--- config.mk ---
export PLATFORM = asap7
export DESIGN_NAME = display_arbiter
export DESIGN_NICKNAME = d
export VERILOG_FILES = /design/src/rtl/display_arbiter.sv
export SDC_FILE = /design/constraint.sdc
export NUM_CORES = 1
export LEC_CHECK = 0
export ABC_CLOCK_PERIOD_IN_PS = 330
export CORE_MARGIN = 2
export CORE_UTILIZATION = 30
export CORNER = BC
export CTS_CLUSTER_SIZE = 12
export DETAILED_ROUTE_END_ITERATION = 8
export DONT_BUFFER_PORTS = 1
export PLACE_DENSITY = 0.56
export SLEW_MARGIN = 20
export SYNTH_ARGS = -nofsm -noshare
export SYNTH_HDL_FRONTEND = slang
export SYNTH_SLANG_ARGS = --single-unit
--- constraint.sdc ---
# times in ps, capacitances in fF
create_clock -name clk -period 330 [get_ports clk]
set_input_delay 49.5 -clock clk [delete_from_list [all_inputs] [get_ports clk]]
set_output_delay 49.5 -clock clk [all_outputs]
set_load 10 [all_outputs]
--- src/rtl/display_arbiter.sv ---
// rtl/display_arbiter.sv - frame-synchronous arbiter sharing the 4-digit display
// Changes the serializer's BCD word only on frame boundaries; a watchdog forces boundaries.
module display_arbiter #(
    parameter int          HOLD_FRAMES = 4,
    parameter int          TIMEOUT     = 4096,
    parameter logic [15:0] IDLE_CODE   = 16'hFFFF,
    parameter logic [15:0] ERR_CODE    = 16'hEEEE
) (
    input  logic        clk,
    input  logic        rst,
    input  logic        entry_req,
    input  logic [15:0] entry_bcd,
    input  logic        result_req,
    input  logic [15:0] result_bcd,
    input  logic        err_req,
    input  logic        frame_done,
    output logic [15:0] bcd_out,
    output logic [1:0]  grant,
    output logic        switch_pulse,
    output logic        stall
);

    typedef enum logic [1:0] {
        G_NONE   = 2'd0,
        G_ENTRY  = 2'd1,
        G_RESULT = 2'd2,
        G_ERR    = 2'd3
    } grant_t;

    localparam logic [15:0] WD_LAST  = 16'(TIMEOUT - 1);
    localparam logic [3:0]  HOLD_MAX = 4'(HOLD_FRAMES);

    grant_t      state, next_state, cand;
    logic        fd_q;
    logic [15:0] wd_cnt;
    logic [3:0]  hold_cnt;
    logic        real_edge, synth_edge, boundary, do_switch, cur_req;
    logic [15:0] next_bcd;

    assign real_edge  = frame_done & ~fd_q;
    assign synth_edge = (wd_cnt == WD_LAST) & ~real_edge;
    assign boundary   = real_edge | synth_edge;
    assign do_switch  = boundary & (next_state != state);
    assign grant      = state;

    always_comb begin
        cand       = G_NONE;
        cur_req    = 1'b0;
        next_state = state;
        next_bcd   = IDLE_CODE;

        if (err_req)         cand = G_ERR;
        else if (result_req) cand = G_RESULT;
        else if (entry_req)  cand = G_ENTRY;

        case (state)
            G_ENTRY:  cur_req = entry_req;
            G_RESULT: cur_req = result_req;
            G_ERR:    cur_req = err_req;
            default:  cur_req = 1'b0;
        endcase

        // Enum encoding follows priority, so a numeric compare ranks sources.
        if (boundary) begin
            if (state == G_NONE || cand > state)
                next_state = cand;
            else if (!cur_req && hold_cnt >= HOLD_MAX)
                next_state = cand;
        end

        case (next_state)
            G_ENTRY:  next_bcd = entry_bcd;
            G_RESULT: next_bcd = result_bcd;
            G_ERR:    next_bcd = ERR_CODE;
            default:  next_bcd = IDLE_CODE;
        endcase
    end

    always_ff @(posedge clk) begin
        if (rst) state <= G_NONE;
        else     state <= next_state;
    end

    always_ff @(posedge clk) begin
        if (rst) begin
            fd_q         <= 1'b1;
            wd_cnt       <= 16'd0;
            stall        <= 1'b0;
            hold_cnt     <= 4'd0;
            bcd_out      <= IDLE_CODE;
            switch_pulse <= 1'b0;
        end else begin
            fd_q         <= frame_done;
            wd_cnt       <= boundary ? 16'd0 : wd_cnt + 16'd1;
            switch_pulse <= do_switch;
            if (real_edge)       stall <= 1'b0;
            else if (synth_edge) stall <= 1'b1;
            if (boundary) begin
                bcd_out <= next_bcd;
                if (do_switch)             hold_cnt <= 4'd1;
                else if (hold_cnt < HOLD_MAX) hold_cnt <= hold_cnt + 4'd1;
            end
        end
    end

endmodule

# Word-level counts from Yosys, hierarchy flattened
# Index checks and enable logic that the tools add are counted.
dict set report totals {
  inputBits 38
  wordCells 44
  reg_bits 41
  out_inout_bits 20
}
dict set report op_classes {
  mux 10
  eq_ne 8
  n_bitwise 6
  n_lt_le_gt_ge 3
  n_addsub 2
  n_reduce_logical 8
}
# operator count
set op_table {}
lappend op_table {{$pmux W16 S3} 1}
lappend op_table {{$add A16 B1 Y16 const B} 1}
lappend op_table {{$eq A16 B12 Y1 const B} 1}
lappend op_table {{$mux W2} 5}
lappend op_table {{$eq A2 B2 Y1 const B} 4}
lappend op_table {{$mux W4} 2}
lappend op_table {{$add A4 B1 Y4 const B} 1}
lappend op_table {{$eq A2 B1 Y1 const B} 2}
lappend op_table {{$ge A4 B3 Y1 const B} 1}
lappend op_table {{$lt A4 B3 Y1 const B} 1}
lappend op_table {{$reduce_or A2 Y1} 2}
lappend op_table {{$and A1 B1 Y1} 3}
lappend op_table {{$pmux W1 S3} 1}
lappend op_table {{$gt A2 B2 Y1} 1}
lappend op_table {{$logic_not A2 Y1} 1}
lappend op_table {{$ne A2 B2 Y1} 1}
lappend op_table {{$not A1 Y1} 2}
lappend op_table {{$reduce_and A2 Y1} 1}
lappend op_table {{$reduce_bool A2 Y1} 1}
lappend op_table {{$logic_and A1 B1 Y1} 1}
lappend op_table {{$logic_not A1 Y1} 1}
lappend op_table {{$logic_or A1 B1 Y1} 1}
lappend op_table {{$mux W1} 1}
lappend op_table {{$or A1 B1 Y1} 1}

# Logic depth before layout (Yosys ltp)
# Gate-level depths: netlist (run 1).
dict set report logic_depth {
  depth_word 11
  mapped_depth 9
  ltp_nobuf 6
}

# Worst setup path after synthesis (run 1)
# OpenSTA, ideal clock, no wires.
dict set report synth_timing {
  kind {register to register}
  from {reg wd_cnt[0]}
  to {reg bcd_out[0]}
  arrival_ps 227.5
  synth_period_minus_slack_ps 237.6
  setup_time_ps 10.1
  path_slack_ps 92.4
  n_path_buf 1
  path_stages_with_launch 8
  path_cell_list {DFFHQNx1 OR5x2 OR2x2 BUFx6f OA211x2 OR5x1 OR2x2 OA211x2}
}
dict set report synth_between {
  elab_chain_cells 6
  word_cells_on_any_way 8
}
# item line_no
set synth_rtl {}
lappend synth_rtl {{start, declared} 35} ;# logic [15:0] wd_cnt;
lappend synth_rtl {{start signal, assigned} 94} ;# wd_cnt <= boundary ? 16'd0 : wd_cnt + 16'd1;
lappend synth_rtl {{$eq A16 B12 Y1 *} 41} ;# assign synth_edge = (wd_cnt == WD_LAST) & ~real_edge;
lappend synth_rtl {{$and A1 B1 Y1 *} 41}
lappend synth_rtl {{$or A1 B1 Y1 *} 42} ;# assign boundary = real_edge | synth_edge;
lappend synth_rtl {{$mux W2} 64} ;# if (boundary) begin
lappend synth_rtl {{$eq A2 B2 Y1 or $eq A2 B1 Y1 (tied branches)} 71} ;# case (next_state)
lappend synth_rtl {{$pmux W16 S3} 71}
lappend synth_rtl {{end signal, assigned} 99} ;# bcd_out <= next_bcd;
lappend synth_rtl {{end, declared} 17} ;# output logic [15:0] bcd_out,
# Every way passes the cells marked *; elsewhere a longest branch is shown, timed or not.
# A chain may end at the register's enable or synchronous reset.

# Worst setup path after layout (run 1)
dict set report layout_timing {
  from {reg wd_cnt[0]}
  to {reg bcd_out[8]}
}
# Same word-level chain as after synthesis.

==> results of run 1 <==
sequential cells by signal (all words and copies together), names as in the netlist:
register      cells
wd_cnt           16
fd_q              1
bcd_out          16
hold_cnt          4
stall             1
switch_pulse      1
grant             2
cell type report:
cell class	instances	area, sq um	area share [%]
inverter	25	1.09	3.54
multi-input combinational	150	15.0	48.5
timing repair buffer	3	0.262	0.849
sequential	41	12.0	38.7
tap	70	2.04	6.61
clock buffer	7	0.554	1.79
cells in the final DEF, fill, tap and decap left out, types with 4 or more instances in the layout:
| cell | Yosys | layout |
|---|---|---|
| OR2x2 | 14 | 14 |
| OA21x2 | 26 | 26 |
| NAND2x1 | 16 | 16 |
| NOR2x1 | 8 | 8 |
| OAI21x1 | 4 | 4 |
| OR3x1 | 24 | 24 |
| DFFHQNx1 | 41 | 41 |
| BUFx2 | 8 | 6 |
| AND3x1 | 17 | 17 |
| AND2x2 | 9 | 9 |
| OA211x2 | 5 | 5 |
| AO21x1 | 5 | 5 |
| INVx1 | 25 | 25 |
per-layer routing:
| layer | GRT usage, % | vias to the layer above |
|---|---|---|
| M7 | 0 | - |
| M6 | 0 | 0 |
| M5 | 1.84 | 0 |
| M4 | 1.90 | 34 |
| M3 | 6.14 | 117 |
| M2 | 8.59 | 1011 |
| M1 | - | 762 |
metrics by stage:
step                      area, sq um  setup slack (ps)
after detailed placement         30.3              85.2
after floorplan                  29.0              92.4
after global routing             30.9              82.0
after CTS                        30.9              90.3
final                            30.9              90.4
after global placement           30.3              85.7
how the worst min path moves through the flow:
| stage | cells past startpoint | slack, ps | end | startpoint |
|---|---|---|---|---|
| CTS | 1 | 3 | grant[1] | rst |
| global placement | 1 | 41 | hold_cnt[3] | hold_cnt[3] |
| finish | 1 | 6 | grant[1] | rst |
| global route | 1 | 2 | grant[1] | rst |
| floorplan | 1 | 40 | hold_cnt[3] | hold_cnt[3] |
| detailed placement | 1 | 42 | hold_cnt[3] | hold_cnt[3] |
power by group:
part | switching (uW) | leakage, uW | internal, uW
Clock | 58.1 | 0.000348 | 31.7
Combinational | 22.4 | 0.0132 | 15.2
Sequential | 3.48 | 0.00608 | 192
Total | 84.0 | 0.0196 | 239
cell families after synthesis:
| group | after synthesis | synth area share, % |
|---|---|---|
| simple gates | 98 | 31.0 |
| buf+inv | 37 | 7.18 |
| flops | 41 | 41.2 |
| compound gates | 47 | 17.9 |
| xor+xnor | 5 | 2.76 |
==> impl_results.md, run 1 <==
- Tot GR Track Use: 3.73%
- Top_reg_cell synth: DFFHQNx1
- CTS buffer count: 5
- P&R area growth vs syn: 6.43%
- Std-Cell Rows: 35
- Port buffer count: 0
- Die H: 13.8 um
- Share of layout cells above drive strength 1: 32.3%
- Reg2reg end: bcd_out[8]
- Routed len/inst: 2.05 um
- Worst setup path endpoint: bcd_out[8]
- Worst-Margin Slew: 73.6 ps
- Post-CTS Setup Inserts: 0
- CP required: 370 ps
- Cell chain of the critical path: OR5x2 -> OR2x2 -> OA211x2 -> OR5x1 -> OR2x2 -> OA211x2
- Initial core utilization: 31.4%
- Nets@finish: 264
- ANT cells: 0
- DRT iter0 DRCs: 62
- Hpwl dp: 468 um
- Post-route ant nets: 0
- Die ar.: 191 sq um
- Grt ovf: 0
- Top cells by area, synth: DFFHQNx1 41%, OA21x2 9.1%, OR3x1 7.2%
- Worst-path clk slew: 27 ps
- Pwr Density: 10500 nW/um^2
- Top delay family on crit path: simple AND/OR/NAND/NOR gates
- # DRC: 0
- Post-synth top cells: 41 x DFFHQNx1, 26 x OA21x2, 25 x INVx1, 24 x OR3x1, 17 x AND3x1
- Ys async rst share: 0%
- Syn nets: 266
- Gate Count Post-Synth: 228
- H-tree depth: 2
- Post-Layout Cell Count: 296
- Max_cap viols: 0
- Status: completed
- M4 wire len: 62 um
- Nature of the critical path endpoint: register
- Filler instances: 450
- Critical path's slowest cell: DFFHQNx1
- Post-synthesis register bit count: 41
- Worst skew pair latency: 39 ps
- M2 WL: 269 um
- CTS tree: built
- Crit path buf inv count: 0
- R2R cell count: 6
- Max incr delay on CP: 52 ps
- Crit path time final: 240 ps
- TritonCTS sink count: 41
- Register area share after synthesis: 41.2%
- Setup violations, final: 0
- Synth Warn #: 1
- DIE WIDTH: 13.8 um
- Gpl congestion: 0.568
- Hold Slack: 5.63 ps
- Yosys top cell by area: DFFHQNx1
- Worst Setup Path Type: register to register
- Crit share post-route: 72.6%
- DRT Wirelength: 607 um
- Largest net degree at the start of global routing: 25
- Worst R2R Start: wd_cnt[0]
- Vias in the first global route: 1791
- Stages on the worst setup path: 6
- Post-synth top area share: 41.2%
- CTS-repair resized insts: 0
- Clk buf depth: 2
- Fmax: 4.17 GHz
- Average cell area after synthesis: 0.127 sq um
- Vias per cell: 6.50
- Arrival time worst endpoint: 279 ps
- Final Hold Viols: 0
- First-pass GRT wire length: 918 um
- Total negative slack: 0 ps
- Peak VDD IR: 2360 uV
- Clock skew: 3.31 ps
- Cts hold-fix bufs: 0
- Io pins: 58
- Lkg Pwr: 0.0196 uW
- Critical Path Start: wd_cnt[0]
- Max-Slew Margin vs Limit: 77.0%
- CP max FO: 7
- WL M3: 236 um
- Final Util: 33.4%
- Dpl cells: 289
- Vias post-DR: 1924
- Cell with the most instances after synthesis: DFFHQNx1
- Hold crit path type: primary input to register
- Total power: 323 uW
- Clk root buf: BUFx2
- RSZ-0062 raised after global routing: no
- Highest Signal Layer: M5
- Core area: 92.4 sq um
- Reg2Reg Setup Slack: 90 ps
- Synth Cell Area: 29.0 sq um
- Slew Limit Fails: 0
- Pre-Repair DR Iteration Count: 2
- Yosys cell types: 28
- Setup crit start kind: register
Power figures use the tool's default switching activity.
==> inputs of run 2 (changes only) <==
Settings changed: ABC_CLOCK_PERIOD_IN_PS 330 to 213, PLACE_DENSITY 0.56 to 0.58.
Clock period 330 ps to 213 ps, I/O delays scaled along.
==> run 2 against run 1 <==
Total power rose by 100%. Highest routed layer unchanged. Flip-flop and latch count did not move. Utilization rose by 8.0 points. Register-to-register slack got worse by 90 ps. Final cell count rose by 25%. Critical path depth rose by 2. Non-clock buffer count rose by 74. Clock-buffer cell count rose by 1. Clock skew rose by 0.87 ps. Largest cell class unchanged. Largest power group unchanged. Sequential share of layout area fell by 7.4 points.
==> impl_results.md, run 2 (synthesis gave the netlist of run 1 again) <==
- Status: completed (unchanged)
- DIE WIDTH: 13.8 um (unchanged)
- Arrival time worst endpoint: 254 ps (was 279 ps)
- Port buffer count: 0 (unchanged)
- Core area: 92.4 sq um (unchanged)
- Worst slack, placed: -12.2 ps (was 85.2 ps)
- Hold crit path type: primary input to register (unchanged)
- Std-Cell Rows: 35 (unchanged)
- Setup ws final: 0.704 ps (was 90.4 ps)
- Final design area excluding fillers: 38.3 sq um (was 30.9 sq um)
- Setup crit start kind: register (unchanged)
- Crit share post-route: 99.7% (was 72.6%)
- Initial core utilization: 31.4% (unchanged)
- H-tree depth: 2 (unchanged)
- Crit path time final: 212 ps (was 240 ps)
- ANT cells: 0 (unchanged)
- Worst-Margin Slew: 71.8 ps (was 73.6 ps)
- RSZ-0062 raised after global routing: yes (was no)
- Max-Slew Margin vs Limit: 77.6% (was 77.0%)
- Worst skew pair latency: 42 ps (was 39 ps)
- Placed inst area: 33.0 sq um (was 30.3 sq um)
- # DRC: 0 (unchanged)
- Io pins: 58 (unchanged)
- Pwr Density: 17000 nW/um^2 (was 10500 nW/um^2)
- TritonCTS sink count: 41 (unchanged)
- Clk root buf: BUFx2 (unchanged)
- Grt ovf: 0 (unchanged)
- Most common cell after layout, fill and taps aside: DFFHQNx1 (unchanged)
- Nature of the critical path endpoint: register (unchanged)
- CTS buffer count: 5 (unchanged)
- Hold Slack: 2.86 ps (was 5.63 ps)
- Worst Setup Path Type: register to register (unchanged)
- DRT iter0 DRCs: 30 (was 62)
- CP required: 254 ps (was 370 ps)
- DRT Wirelength: 687 um (was 607 um)
- Reg2Reg Setup Slack: 0.7 ps (was 90 ps)
- Largest net degree at the start of global routing: 22 (was 25)
- Post-route ant nets: 0 (unchanged)
- Lkg Pwr: 0.0283 uW (was 0.0196 uW)
- Worst-path clk slew: 31 ps (was 27 ps)
- Vias in the first global route: 1923 (was 1791)
- Fmax: 4.71 GHz (was 4.17 GHz)
- P&R area growth vs syn: 31.8% (was 6.43%)
- Vias per cell: 6.07 (was 6.50)
- Clock skew: 4.18 ps (was 3.31 ps)
- Clk buf depth: 2 (unchanged)
- Gpl congestion: 0.543 (was 0.568)
- Final Hold Viols: 0 (unchanged)
- Die H: 13.8 um (unchanged)
- Vias post-DR: 2253 (was 1924)
- CTS tree: built (unchanged)
- Slew Limit Fails: 0 (unchanged)
- Hpwl dp: 492 um (was 468 um)
- Setup violations, final: 0 (unchanged)
- Max_cap viols: 0 (unchanged)
- First-pass GRT wire length: 976 um (was 918 um)
- Final Util: 41.4% (was 33.4%)
- Highest-count cells in the layout ignoring fill and taps: 41 x DFFHQNx1, 38 x BUFx2, 38 x BUFx3 (was 41 x DFFHQNx1, 26 x OA21x2, 25 x INVx1)
- Tot GR Track Use: 3.96% (was 3.73%)
- Share of layout cells above drive strength 1: 51.5% (was 32.3%)
- Pre-Repair DR Iteration Count: 4 (was 2)
- Total power: 651 uW (was 323 uW)
- Peak VDD IR: 5010 uV (was 2360 uV)
- Largest regs: bcd_out (16), wd_cnt (16), hold_cnt (4) (unchanged)
- CP max FO: 8 (was 7)
- Nets@finish: 338 (was 264)
- Die ar.: 191 sq um (unchanged)
- Routed len/inst: 1.85 um (was 2.05 um)
==> run 2: cell types whose count changed in the layout (fill, tap and decap cells not counted), moves of 2 or more <==
| cell | previous run | this run |
|---|---|---|
| BUFx3 | 3 | 38 |
| BUFx2 | 6 | 38 |
| BUFx6f | 0 | 6 |
| BUFx12 | 0 | 2 |
| INVx1 | 25 | 23 |
| INVx2 | 0 | 2 |
==> run 2: critical path: stages (launching register included) <==
cell and delay, ps:
DFFHQNx1 43, OR5x1 37, OR2x2 23, OAI21x1 19, BUFx6f 20, NAND2x2 8
AO21x2 23, BUFx6f 15, OA21x2 17
==> run 2: path summary, 6_finish.rpt <==
| path | start | end | cells after the start |
|---|---|---|---|
| worst max register to register | wd_cnt[9] | bcd_out[3] | 8 |
| worst min register to register | wd_cnt[9] | wd_cnt[9] | 2 |
| worst max-delay path | wd_cnt[9] | bcd_out[3] | 8 |
| worst min-delay path | entry_bcd[1] | bcd_out[1] | 2 |
==> run 2: where the power goes <==
| group | internal (uW) | switching, uW | leakage, uW |
|---|---|---|---|
| Combinational | 44.6 | 44.8 | 0.0211 |
| Clock | 158 | 103 | 0.00113 |
| Sequential | 298 | 3.14 | 0.00608 |
| Total | 500 | 151 | 0.0283 |
==> run 2: per-stage QoR <==
stage | std cells | setup TNS, ps
floorplan | 228 | -192
global route | 371 | -37.6
global placement | 316 | -42.2
finish | 371 | 0
CTS | 342 | 0
detailed placement | 316 | -65.7
==> run 2: layout make-up <==
type / instances / area [sq um]
Clock buffer: 8 / 1.27
Fill cell: 464 / 54.1
Inverter: 25 / 1.12
Multi-Input combinational cell: 150 / 15.3
Sequential cell: 41 / 12.0
Tap cell: 70 / 2.04
Timing Repair Buffer: 77 / 6.60
==> run 2: metal layers <==
metal | GRT usage (%) | vias to the layer above | wire length [um]
M4 | 1.92 | 39 | 59
M5 | 1.90 | 0 | 44
M3 | 6.87 | 110 | 308
M7 | 0 | - | 0
M6 | 0 | 0 | 0
M2 | 8.83 | 1193 | 275
M1 | - | 911 | -
==> run 2: timing repair <==
action | CTS | global route
endpoints found under the setup margin | 15 | 16
resized for setup | 1 | 12
setup buffers | 3 | 10
gates cloned | 0 | 1
hold endpoints to repair | 17 | 13
pin swaps | 2 | 5
hold buffers | 15 | 18
